$ cat src/rtl/riscv_pipe_pkg.sv
// riscv_pipe_pkg
//   Constants shared by the in-order pipeline: register-file addressing,
//   the result latency range tracked by the issue scoreboard, and the
//   per-unit latencies that decode presents on issue_lat.
package riscv_pipe_pkg;

   localparam int REG_ADDR_W = 5;
   localparam int MAX_LAT    = 4;
   localparam int LAT_W      = $clog2(MAX_LAT + 1);

   typedef logic [LAT_W-1:0] lat_t;

   // Cycles until a result can be forwarded from MEM.
   localparam lat_t LAT_ALU  = lat_t'(0);
   localparam lat_t LAT_LOAD = lat_t'(1);
   localparam lat_t LAT_MUL  = lat_t'(3);

endpackage

$ cat src/rtl/sb_lat_counter.sv
// sb_lat_counter
//   One scoreboard entry: a down-counter holding the number of cycles
//   before the pending result for one register becomes forwardable.
//   A load takes priority over the per-cycle decrement; the count
//   stops at zero.
//
// Ports
//   clk       in   pipeline clock
//   rst_n     in   asynchronous active-low reset
//   load      in   load load_val this cycle
//   load_val  in   LAT_W  already-clamped latency
//   cnt       out  LAT_W  current remaining latency
//   busy      out  cnt is nonzero
module sb_lat_counter #(
   parameter int LAT_W = riscv_pipe_pkg::LAT_W
) (
   input  logic             clk,
   input  logic             rst_n,
   input  logic             load,
   input  logic [LAT_W-1:0] load_val,
   output logic [LAT_W-1:0] cnt,
   output logic             busy
);

   logic [LAT_W-1:0] cnt_q;
   logic [LAT_W-1:0] cnt_d;

   always_comb begin
      cnt_d = cnt_q;
      if (load) begin
         cnt_d = load_val;
      end else if (cnt_q != '0) begin
         cnt_d = cnt_q - LAT_W'(1);
      end
   end

   always_ff @(posedge clk or negedge rst_n) begin
      if (!rst_n) begin
         cnt_q <= '0;
      end else begin
         cnt_q <= cnt_d;
      end
   end

   assign cnt  = cnt_q;
   assign busy = (cnt_q != '0);

endmodule

$ cat src/rtl/reg_scoreboard.sv
// reg_scoreboard
//   Issue-side scoreboard for the in-order pipeline. Tracks, per
//   destination register, how many cycles remain before its result can
//   be forwarded, and stalls ID while any used source (or, optionally,
//   an older longer-latency write to the same rd) is still pending.
//
// Build option
//   SCOREBOARD_WAW_CHECK_EN  when defined, an issue whose rd still has a
//                            pending write that would complete after the
//                            new one is stalled (WAW hazard).
//
// Ports
//   clk             in   pipeline clock
//   rst_n           in   asynchronous active-low reset
//   issue_valid     in   valid instruction in ID
//   issue_regwrite  in   instruction writes rd
//   issue_rd        in   REG_ADDR_W  destination register
//   issue_lat       in   LAT_W       result latency (clamped to MAX_LAT)
//   rs1, rs2        in   REG_ADDR_W  source registers
//   rs1_used        in   rs1 is read
//   rs2_used        in   rs2 is read
//   flush           in   ID instruction squashed this cycle
//   stall           out  hold IF/ID, bubble into ID/EX
//   busy_vec        out  2^REG_ADDR_W  per-register pending flags
//   stall_count     out  CNT_W  saturating count of stalled cycles
module reg_scoreboard #(
   parameter int REG_ADDR_W = riscv_pipe_pkg::REG_ADDR_W,
   parameter int MAX_LAT    = riscv_pipe_pkg::MAX_LAT,
   parameter int LAT_W      = $clog2(MAX_LAT + 1),
   parameter int CNT_W      = 16
) (
   input  logic                       clk,
   input  logic                       rst_n,
   input  logic                       issue_valid,
   input  logic                       issue_regwrite,
   input  logic [REG_ADDR_W-1:0]      issue_rd,
   input  logic [LAT_W-1:0]           issue_lat,
   input  logic [REG_ADDR_W-1:0]      rs1,
   input  logic [REG_ADDR_W-1:0]      rs2,
   input  logic                       rs1_used,
   input  logic                       rs2_used,
   input  logic                       flush,
   output logic                       stall,
   output logic [(1<<REG_ADDR_W)-1:0] busy_vec,
   output logic [CNT_W-1:0]           stall_count
);

   import riscv_pipe_pkg::*;

   localparam int NREG = 1 << REG_ADDR_W;

   function automatic logic [LAT_W-1:0] clamp_lat(input logic [LAT_W-1:0] lat);
      if (lat > LAT_W'(MAX_LAT)) begin
         return LAT_W'(MAX_LAT);
      end
      return lat;
   endfunction

   logic [NREG-1:0][LAT_W-1:0] ent_cnt;
   logic [LAT_W-1:0]           lat_clamped;
   logic                       rs1_haz;
   logic                       rs2_haz;
   logic                       waw_haz;
   logic                       issue_ok;
   logic [CNT_W-1:0]           stall_count_q;
   logic [CNT_W-1:0]           stall_count_d;

   assign lat_clamped = clamp_lat(issue_lat);

   // x0 is hardwired: its entry always reads as available.
   assign ent_cnt[0]  = '0;
   assign busy_vec[0] = 1'b0;

   assign rs1_haz = rs1_used && (rs1 != '0) && (ent_cnt[rs1] != '0);
   assign rs2_haz = rs2_used && (rs2 != '0) && (ent_cnt[rs2] != '0);

`ifdef SCOREBOARD_WAW_CHECK_EN
   // Hold the younger write until the older one can no longer land after it.
   assign waw_haz = issue_regwrite && (issue_rd != '0) &&
                    (ent_cnt[issue_rd] > lat_clamped);
`else
   assign waw_haz = 1'b0;
`endif

   // A squashed instruction never stalls and never claims its rd.
   assign stall    = issue_valid && !flush && (rs1_haz || rs2_haz || waw_haz);
   assign issue_ok = issue_valid && !flush && !stall;

   for (genvar i = 1; i < NREG; i++) begin : g_entry
      sb_lat_counter #(
         .LAT_W (LAT_W)
      ) u_cnt (
         .clk      (clk),
         .rst_n    (rst_n),
         .load     (issue_ok && issue_regwrite && (issue_rd == REG_ADDR_W'(i))),
         .load_val (lat_clamped),
         .cnt      (ent_cnt[i]),
         .busy     (busy_vec[i])
      );
   end

   always_comb begin
      stall_count_d = stall_count_q;
      if (stall && !(&stall_count_q)) begin
         stall_count_d = stall_count_q + CNT_W'(1);
      end
   end

   always_ff @(posedge clk or negedge rst_n) begin
      if (!rst_n) begin
         stall_count_q <= '0;
      end else begin
         stall_count_q <= stall_count_d;
      end
   end

   assign stall_count = stall_count_q;

endmodule
$ cat config.mk
export PLATFORM = asap7
export DESIGN_NAME = reg_scoreboard
export DESIGN_NICKNAME = d
export VERILOG_FILES = /design/src/rtl/riscv_pipe_pkg.sv /design/src/rtl/sb_lat_counter.sv /design/src/rtl/reg_scoreboard.sv
export SDC_FILE = /design/constraint.sdc
export NUM_CORES = 1
export LEC_CHECK = 0
export ABC_AREA = 1
export BUFFER_PORTS_ARGS = -buffer_cell BUFx2_ASAP7_75t_R
export CAP_MARGIN = 20
export CORE_MARGIN = 1
export CORE_UTILIZATION = 30
export CORNER = WC
export CTS_BUF_LIST = BUFx4_ASAP7_75t_R BUFx8_ASAP7_75t_R
export DETAILED_ROUTE_END_ITERATION = 16
export HOLD_SLACK_MARGIN = 5.0
export SYNTH_ARGS = -nofsm -noshare
export SYNTH_HDL_FRONTEND = slang
export SYNTH_SLANG_ARGS = --single-unit
$ cat constraint.sdc
# times in ps, capacitances in fF
create_clock -name clk -period 1490 [get_ports clk]
set_clock_uncertainty 10 [all_clocks]
set_input_delay 0 -clock clk [delete_from_list [all_inputs] [get_ports clk]]
set_output_delay 0 -clock clk [all_outputs]
set_load 1 [all_outputs]
==> qor.txt, run 1 <==
RSZ-0062 raised after global routing -> no
Cells after synthesis -> 996
Vias in the first global route -> 8,271
Final Hold Viols -> 0
Flop2flop setup slack -> 806 ps
Yosys top cell area share -> 31.7%
CTS tree -> done
Grt ovf -> 0
Final instance area -> 142 um^2
Register bit count reported by yosys -> 109
Die area -> 521 um^2
Top-count cell post-synth -> OAI21x1
CTS Root Cell -> BUFx4
Layout area overhead -> 8.92%
Clk slew on worst S/H paths -> 52 ps
Fin crit period -> 713 ps
# fillers -> 2,088
Final nets -> 1,170
DRC Markers -> 0
Starting Density -> 30.5%
Synth area leader -> DFFASRHQNx1
Power Density -> 1990 nW/um^2
Status -> finished clean
Critical Path End Type -> output port
Unique masters post-synth -> 37
Iteration-0 DRC Markers -> 126
Boundary Pins -> 74
Share of cells above drive strength 1 -> 24.1%
IO buf count -> 72
Top post-synthesis cells by count -> OAI21x1, INVx1, DFFASRHQNx1, NOR2x1, NAND2x1
Slew of the pin with the lowest slew margin -> 283 ps
Row cnt -> 76
Reg2reg end -> g_entry[1].u_cnt.cnt[2]$_DFFE_PN0P_
CTS Sinks -> 109
Worst-skew pair later-pin latency -> 109 ps
Period utilization -> 47.8%
Pin count of the biggest net entering global routing -> 71
Hold EP -> stall_count[14]$_DFFE_PN0P_
Via count -> 9,043
DIE WIDTH -> 22.8 um
First-pass GRT wire length -> 4640 um
Hpwl dp -> 2210 um
Htree depth -> 3
Clock Path Buffers -> 2
Antenna diodes -> 0
Post-synth top flop -> DFFASRHQNx1
Mean Syn Cell Area -> 0.131 um^2
GPL Wtd Cong -> 0.594
Final worst slack -> 777 ps
Drt wl/cell -> 2.31 um
DR vias/cell -> 6.95
Post-cts hold buffer count -> 19
DP Area -> 138 um^2
Core ar. -> 427 um^2
Worst IR Drop VDD -> 0.000842 V
Crit Path Class -> reg -> out
YS warnings -> 1
Final WL -> 3010 um
Max-cap violations -> 0
Ys async rst share -> 100%
Worst EP arrival -> 703 ps
Hold path startpoint -> rs1[4]
Max Slew Vio Count -> 0
Tightest Hold Check Type -> in -> reg
Synth area leaders -> DFFASRHQNx1, OAI21x1, NOR2x1
Final setup vio count -> 0
Pwr Total -> 0.000282 W
Seq/Total Area, Yosys -> 31.7%
Setup TNS -> 0 ps
Total iterations of the first detailed-routing run -> 3
Req. time, crit path -> 1480 ps
TritonCTS buffer count -> 9
Chip height -> 22.8 um
Worst rel slew slack -> 11.5%
Pleak -> 1370 nW
Max FO, Critical Path -> 16
Crit start category -> flop
Reg2Reg Depth -> 13
Global Route Usage Sum -> 7.09%
Pre-CTS setup slack -> 734 ps
Max Freq -> 1400 MHz
Reg2reg start -> g_entry[14].u_cnt.cnt[0]$_DFFE_PN0P_
Post-Syn Area -> 130 um^2
Antenna-violating nets left -> 0
Total setup buffers inserted after CTS -> 0
Hold Crit Depth -> 7
-- per-layer routing --
metal	GRT usage, %	part of all wire (%)	wire (um)
M2	16.7	40	1190
M3	13.9	48	1450
M4	2.43	10	306
M5	1.59	2.0	61
M6	0	0	0
M7	0	0	0
-- report_power, final --
part	internal (W)	switching, W	leakage, nW
clock	0.0000127	0.0000264	29.7
combinational	0.0000680	0.0000805	1120
sequential	0.0000735	0.0000194	220
-- placed cells by master, fill, tap and decap left out, drive strengths merged, types with 2 or more instances in the layout --
cell type | netlist | routed
XOR2 | 18 | 18
INV | 127 | 132
AO21 | 22 | 22
TIEHI | 1 | 109
OR2 | 6 | 6
NAND3 | 28 | 28
AND3 | 19 | 19
BUF | 71 | 111
OR3 | 35 | 35
NAND2 | 105 | 105
DFFASRHQN | 109 | 109
AOI22 | 2 | 2
AOI21 | 46 | 46
OAI21 | 232 | 232
AND4 | 3 | 3
AND2 | 68 | 68
AOI211 | 6 | 6
OA21 | 9 | 9
NOR2 | 80 | 80
XNOR2 | 4 | 4
-- registers in the layout, indices dropped and copies added, names as in the netlist --
register           cells
g_entry.u_cnt.cnt     93
stall_count           16
-- kinds of logic after synthesis --
group | Yosys count | share of synthesized area [%]
buffers and inverters | 198 | 10.0
AO/OA/AOI/OAI | 320 | 28.6
AND/OR/NAND/NOR | 345 | 26.9
flip-flops | 109 | 31.7
XOR/XNOR | 22 | 2.71
other | 2 | 0.0672
-- worst max path at each step --
stage                                         start                                    to  cells past startpoint
6_report       g_entry[14].u_cnt.cnt[0]$_DFFE_PN0P_                                 stall                     11
5_1_grt         g_entry[4].u_cnt.cnt[0]$_DFFE_PN0P_                                 stall                     11
4_1_cts        g_entry[14].u_cnt.cnt[0]$_DFFE_PN0P_                                 stall                     11
3_5_place_dp                                 rs1[0]  g_entry[22].u_cnt.cnt[0]$_DFFE_PN0P_                     16
3_3_place_gp                                 rs1[0]  g_entry[22].u_cnt.cnt[0]$_DFFE_PN0P_                     16
2_1_floorplan            stall_count[1]$_DFFE_PN0P_            stall_count[6]$_DFFE_PN0P_                     12
-- area by class of cell --
class | instances | area, um^2 | share of cell area, %
tie cells | 110 | 4.81 | 3.39
flip-flops and latches | 109 | 41.3 | 29.2
clock buffers | 10 | 1.09 | 0.771
clock inverters | 6 | 0.875 | 0.617
inverters | 127 | 5.90 | 4.17
multi-input cells | 687 | 75.7 | 53.4
well taps | 152 | 4.43 | 3.13
repair buffers | 101 | 7.60 | 5.36
-- worst max-delay path: stages (launching register included) --
cell	delay, ps
DFFASRHQNx1	127
NAND3x1	64
OAI21x1	28
NOR2x1	27
NOR2x1	26
NOR2x1	27
OAI21x1	20
AOI21x1	28
NAND2x1	27
AOI21x1	46
BUFx2	107
BUFx2	60
-- stage by stage --
| step | std cells | util [%] | hold slack (ps) |
|---|---|---|---|
| 2_1_floorplan | 1104 | - | -38.2 |
| 3_3_place_gp | 1267 | 32.4 | 41.8 |
| 3_5_place_dp | 1267 | 32.4 | 41.8 |
| 4_1_cts | 1302 | 33.2 | 6.29 |
| 5_1_grt | 1302 | 33.2 | 6.27 |
| 6_report | 1302 | 33.2 | 6.92 |
Power figures use the tool's default switching activity.
==> inputs of run 2 (changes only) <==
==> constraint.sdc (replaced) <==
# times in ps, capacitances in fF
create_clock -name clk -period 580 [get_ports clk]
set_clock_uncertainty 10 [all_clocks]
set_input_delay 0 -clock clk [delete_from_list [all_inputs] [get_ports clk]]
set_output_delay 0 -clock clk [all_outputs]
set_load 1 [all_outputs]
==> qor.txt, run 2 (synthesis gave the netlist of run 1 again) <==
RSZ-0062 raised after global routing -> yes
Ordered cell list for the critical path -> NAND2x1, AO21x1, AOI21x1, NAND3x1, AOI21x1, NAND2x1, NAND2x1, AOI21x1, BUFx6f, BUFx5, NAND3x1, OAI21x1
M2 Wirelength -> 1220 um (+2.2%)
Critical path destination -> stall_count[3]$_DFFE_PN0P_
Period utilization -> 97.1%
DR vias/cell -> 6.85 (-1.4%)
CTS tree -> done
Status -> finished clean
Max-cap violations -> 0 (unchanged)
Max FO, Critical Path -> 15 (-1)
Clk pwr share -> 12.3% (-1.6 points)
Setup TNS -> 0 ps (unchanged)
Hpwl dp -> 2260 um (+2.3%)
Die area -> 521 um^2 (unchanged)
TritonCTS buffer count -> 9 (unchanged)
Internal Power -> 0.000426 W (+180%)
First-pass GRT wire length -> 4700 um (+1.2%)
Gate power share -> 57.3% (+4.2 points)
Share of cells above drive strength 1 -> 29.0% (+4.9 points)
Global Route Usage Sum -> 7.14% (+0.049 points)
DR WL M4 -> 247 um (-19%)
Core ar. -> 427 um^2 (unchanged)
Chip height -> 22.8 um (unchanged)
Layout area overhead -> 13.9%
Clk slew on worst S/H paths -> 50 ps (-2 ps)
Final WL -> 3060 um (+1.4%)
Final instance area -> 148 um^2 (+4.6%)
Final nets -> 1,244 (+6.3%)
Tightest Hold Check Type -> in -> async
Max Slew Vio Count -> 0 (unchanged)
Final setup vio count -> 0 (unchanged)
Total iterations of the first detailed-routing run -> 3 (unchanged)
Non-filler cells in the finished layout -> 1,374 (+5.5%)
Reg2Reg Depth -> 12 (-1)
Placed cell count -> 1,310 (+3.4%)
Worst setup path startpoint -> g_entry[28].u_cnt.cnt[0]$_DFFE_PN0P_
Sequential power share -> 30.4% (-2.6 points)
DIE WIDTH -> 22.8 um (unchanged)
Boundary Pins -> 74 (unchanged)
Crit Path Class -> reg -> reg
Starting Density -> 30.5% (unchanged)
Via count -> 9,409 (+4.0%)
Net switching fraction of the power -> 43.3% (-1.5 points)
GPL Wtd Cong -> 0.579 (-2.5%)
IO buf count -> 72 (unchanged)
Iteration-0 DRC Markers -> 127 (+0.79%)
Clock Path Buffers -> 2 (unchanged)
Req. time, crit path -> 643 ps (-837 ps)
Antenna diodes -> 0 (unchanged)
Min Hold Slack -> 11.5 ps (+4.54 ps)
Worst EP arrival -> 626 ps (-77 ps)
Max Freq -> 1780 MHz
Cell family with most CP delay -> simple AND/OR/NAND/NOR gates
Bufs and invs on worst path -> 2 (unchanged)
Worst rel slew slack -> 27.7% (+16 points)
Antenna-violating nets left -> 0 (unchanged)
Row cnt -> 76 (unchanged)
Reg2reg start -> g_entry[28].u_cnt.cnt[0]$_DFFE_PN0P_
Pin count of the biggest net entering global routing -> 59 (-17%)
Final Hold Viols -> 0 (unchanged)
Pleak -> 1520 nW (+11%)
Power Density -> 5080 nW/um^2 (+160%)
Worst-skew pair later-pin latency -> 105 ps (-3 ps)
Most frequent cells in the layout -> OAI21x1, BUFx2, INVx1
DRC Markers -> 0 (unchanged)
Worst IR Drop VDD -> 0.00194 V (+130%)
Reg2reg end -> stall_count[3]$_DFFE_PN0P_
Critical Path Stages -> 12 (+1)
Htree depth -> 3 (unchanged)
Vias in the first global route -> 8,577 (+3.7%)
Flop2flop setup slack -> 17 ps (-789 ps)
Critical Path End Type -> flop
Drt wl/cell -> 2.22 um (-3.9%)
CTS Sinks -> 109 (unchanged)
Fin crit period -> 563 ps
NetSw -> 0.000326 W (+160%)
Max FFs per register -> 93 (unchanged)
Slew of the pin with the lowest slew margin -> 231 ps (-51.8 ps)
WL M3 -> 1530 um (+5.5%)
CTS Root Cell -> BUFx4
Max stage delay cell, worst path -> DFFASRHQNx1
Grt ovf -> 0 (unchanged)
Crit start category -> flop
# fillers -> 2,103 (+0.72%)
Commonest non-fill, non-tap cell in the layout -> OAI21x1
DP Area -> 142 um^2 (+2.6%)
Critical Path Max Stage Delay -> 122 ps (-5 ps)
-- run 2: per-layer routing --
layer	global-route usage, %	part of all wire (%)
M6	0	0
M4	1.82	8.1
M2	16.9	40
M3	14.6	50
M5	1.38	1.9
M7	0	0
-- run 2: stage by stage --
step	setup slack (ps)	total power (W)	util, %
floorplan	29.9	0.000568	-
global placement	13.8	0.000644	33.2
detailed placement	9.49	0.000648	33.2
CTS	0.0724	0.000746	34.0
global route	-14.2	0.000791	34.7
finish	16.7	0.000753	34.7
-- run 2: tightest hold or removal path: cells and delay by family --
family	cells	cell delay, ps
buffers and inverters	6	183
-- run 2: layout make-up --
| class | instances | area (um^2) | share of cell area (%) |
|---|---|---|---|
| Multi-Input combinational cell | 687 | 76.1 | 51.3 |
| Tap cell | 152 | 4.43 | 2.99 |
| Clock buffer | 11 | 1.27 | 0.856 |
| Sequential cell | 109 | 41.3 | 27.9 |
| Timing Repair Buffer | 175 | 14.1 | 9.53 |
| Clock inverter | 3 | 0.262 | 0.177 |
| Tie cell | 110 | 4.81 | 3.25 |
| Inverter | 127 | 5.92 | 3.99 |
-- run 2: worst min-delay path by stage --
stage,startpoint,to,slack (ps),depth (start not counted)
finish,rst_n,g_entry[20].u_cnt.cnt[2]$_DFFE_PN0P_,11,6
floorplan,rst_n,g_entry[10].u_cnt.cnt[0]$_DFFE_PN0P_,-38,0
CTS,rst_n,g_entry[20].u_cnt.cnt[2]$_DFFE_PN0P_,13,6
global route,rst_n,g_entry[20].u_cnt.cnt[2]$_DFFE_PN0P_,11,6
detailed placement,rst_n,g_entry[31].u_cnt.cnt[1]$_DFFE_PN0P_,33,1
global placement,rst_n,g_entry[31].u_cnt.cnt[1]$_DFFE_PN0P_,32,1
-- run 2: timing repair --
action	CTS	global route
setup buffers	7	31
hold buffers	12	0
endpoints found under the hold margin	72	0
endpoints found under the setup margin	1	99
pin swaps	2	15
-- run 2: power groups by stage --
stage / logic [W] / registers, W / clock network, W
3_5_place_dp: 0.000414 / 0.000234 / 0
5_1_grt: 0.000459 / 0.000232 / 0.0000995
3_3_place_gp: 0.000411 / 0.000233 / 0
4_1_cts: 0.000422 / 0.000229 / 0.0000952
2_1_floorplan: 0.000331 / 0.000238 / 0
6_report: 0.000432 / 0.000229 / 0.0000923
==> inputs of run 3 (changes only) <==
--- a/config.mk
+++ b/config.mk
@@ -8,7 +8,7 @@
 export ABC_AREA = 1
 export BUFFER_PORTS_ARGS = -buffer_cell BUFx2_ASAP7_75t_R
 export CAP_MARGIN = 20
-export CORE_MARGIN = 1
+export CORE_MARGIN = 1.5
 export CORE_UTILIZATION = 30
 export CORNER = WC
 export CTS_BUF_LIST = BUFx4_ASAP7_75t_R BUFx8_ASAP7_75t_R
==> qor.txt, run 3 (synthesis gave the netlist of run 1 again) <==
Iteration-0 DRC Markers -> 131 (+3.1%)
Final worst slack -> 14.6 ps (-2.18 ps)
Setup TNS -> 0 ps (unchanged)
Pleak -> 1480 nW (-2.5%)
Die area -> 568 um^2 (+9.0%)
Commonest non-fill, non-tap cell in the layout -> OAI21x1
Pre-CTS setup slack -> -1.09 ps (-10.6 ps)
Final core utilization -> 34.5% (-0.21 points)
Starting Density -> 30.5% (unchanged)
Via count -> 9,234 (-1.9%)
Max-cap violations -> 0 (unchanged)
Power Density -> 5130 nW/um^2 (+0.93%)
Vias in the first global route -> 8,468 (-1.3%)
Clock Path Buffers -> 2 (unchanged)
Status -> finished clean
GPL Wtd Cong -> 0.571 (-1.4%)
Grt ovf -> 0 (unchanged)
Total iterations of the first detailed-routing run -> 4 (+1)
Share of cells above drive strength 1 -> 28.6% (-0.37 points)
Max FO, Critical Path -> 45 (+30)
Period utilization -> 97.5% (+0.38 points)
Layout area overhead -> 13.2%
Final Hold Viols -> 0 (unchanged)
Antenna-violating nets left -> 0 (unchanged)
Chip height -> 23.8 um (+4.4%)
Drt wl/cell -> 2.22 um (about the same)
Crit start category -> flop
Htree depth -> 3 (unchanged)
Core ar. -> 427 um^2 (unchanged)
IO buf count -> 72 (unchanged)
Slew of the pin with the lowest slew margin -> 247 ps (+15.5 ps)
Reg2Reg Depth -> 13 (+1)
Worst IR Drop VDD -> 0.00211 V (+8.7%)
CTS Root Cell -> BUFx4
DR WL M4 -> 267 um (+8.1%)
Most frequent cells in the layout -> OAI21x1, BUFx2, INVx1
Tightest Hold Check Type -> in -> async
Max Freq -> 1770 MHz (-0.39%)
Global Route Usage Sum -> 6.56% (-0.59 points)
RSZ-0062 raised after global routing -> yes
Clk slew on worst S/H paths -> 48 ps (-2 ps)
Req. time, crit path -> 640 ps (-2 ps)
Pin count of the biggest net entering global routing -> 58 (-1.7%)
Reg2reg start -> g_entry[8].u_cnt.cnt[1]$_DFFE_PN0P_
Placed cell count -> 1,310 (unchanged)
WL M3 -> 1560 um (+2.2%)
Final WL -> 3040 um (-0.46%)
Worst rel slew slack -> 22.9% (-4.9 points)
First-pass GRT wire length -> 4620 um (-1.6%)
DR vias/cell -> 6.75 (-1.5%)
TritonCTS buffer count -> 9 (unchanged)
Final setup vio count -> 0 (unchanged)
Max Slew Vio Count -> 0 (unchanged)
Critical Path End Type -> flop
Worst-skew pair later-pin latency -> 106 ps (about the same)
Final nets -> 1,237 (-0.56%)
CTS tree -> done
Fin crit period -> 565 ps (+2.18 ps)
Worst setup path startpoint -> g_entry[8].u_cnt.cnt[1]$_DFFE_PN0P_
Min Hold Slack -> 15.8 ps (+4.34 ps)
Row cnt -> 76 (unchanged)
Max FFs per register -> 93 (unchanged)
Crit Path Class -> reg -> reg
Boundary Pins -> 74 (unchanged)
DIE WIDTH -> 23.8 um (+4.4%)
M2 Wirelength -> 1160 um (-4.7%)
# fillers -> 2,084 (-0.90%)
DRC Markers -> 0 (unchanged)
Worst EP arrival -> 626 ps (about the same)
Hpwl dp -> 2250 um (-0.52%)
Non-filler cells in the finished layout -> 1,369 (-0.36%)
CTS Sinks -> 109 (unchanged)
Antenna diodes -> 0 (unchanged)
## run 3: changes by cell type in the layout (fill, tap and decap cells not counted), sizes merged
| cell | delta |
|---|---|
| BUF | -7 |
| INV | +2 |
## run 3: path summary, 6_finish.rpt
check,end,slack [ps]
hold reg to reg,stall_count[10]$_DFFE_PN0P_,72
min in group clk,g_entry[3].u_cnt.cnt[2]$_DFFE_PN0P_,16
max in group asynchronous,g_entry[7].u_cnt.cnt[0]$_DFFE_PN0P_,477
hold / removal,g_entry[19].u_cnt.cnt[2]$_DFFE_PN0P_,16
setup / recovery,g_entry[31].u_cnt.cnt[0]$_DFFE_PN0P_,15
setup reg to reg,g_entry[31].u_cnt.cnt[0]$_DFFE_PN0P_,15
## run 3: per-stage QoR
step,instance area [um^2],power (W)
2_1_floorplan,135,0.000568
3_3_place_gp,142,0.000644
3_5_place_dp,142,0.000647
4_1_cts,146,0.000749
5_1_grt,147,0.000793
6_report,147,0.000756
## run 3: metal layers
layer  GRT usage [%]  part of all wire, %
M4              1.92                  8.8
M7                 0                    0
M5              1.14                  1.6
M3              13.8                   51
M2              14.9                   38
M6                 0                    0
## run 3: where the power goes
group | switching (W) | leakage (nW) | total (W) | internal [W]
Clock | 0.0000607 | 26.5 | 0.0000931 | 0.0000324
Sequential | 0.0000395 | 220 | 0.000228 | 0.000189
Combinational | 0.000227 | 1240 | 0.000434 | 0.000206
Total | 0.000327 | 1480 | 0.000756 | 0.000428
## run 3: layout make-up
cell class / count / area [um^2] / share of cell area, %
clock buffers: 11 / 1.20 / 0.812
repair buffers: 168 / 13.3 / 9.06
flip-flops and latches: 109 / 41.3 / 28.1
well taps: 152 / 4.43 / 3.01
clock inverters: 5 / 0.423 / 0.287
multi-input cells: 687 / 75.8 / 51.5
inverters: 127 / 5.93 / 4.03
tie cells: 110 / 4.81 / 3.27
## run 3: worst max-delay path, cell delays in order, from the launching register on
cell         delay, ps
DFFASRHQNx1        106
AND2x2              51
INVx1               20
OAI21x1             17
NAND2x1             28
NOR2x1              22
NOR2x1              24
OAI21x1             18
AOI21x1             28
NAND2x1             27
NAND3x1             36
BUFx12              62
OAI21x1             33
OAI21x1             16
## run 3: what timing repair did
item,CTS,global route
hold buffers,10,0
hold endpoints to repair,83,0
pin swaps,6,13
setup buffers,15,18
endpoints found under the setup margin,42,67
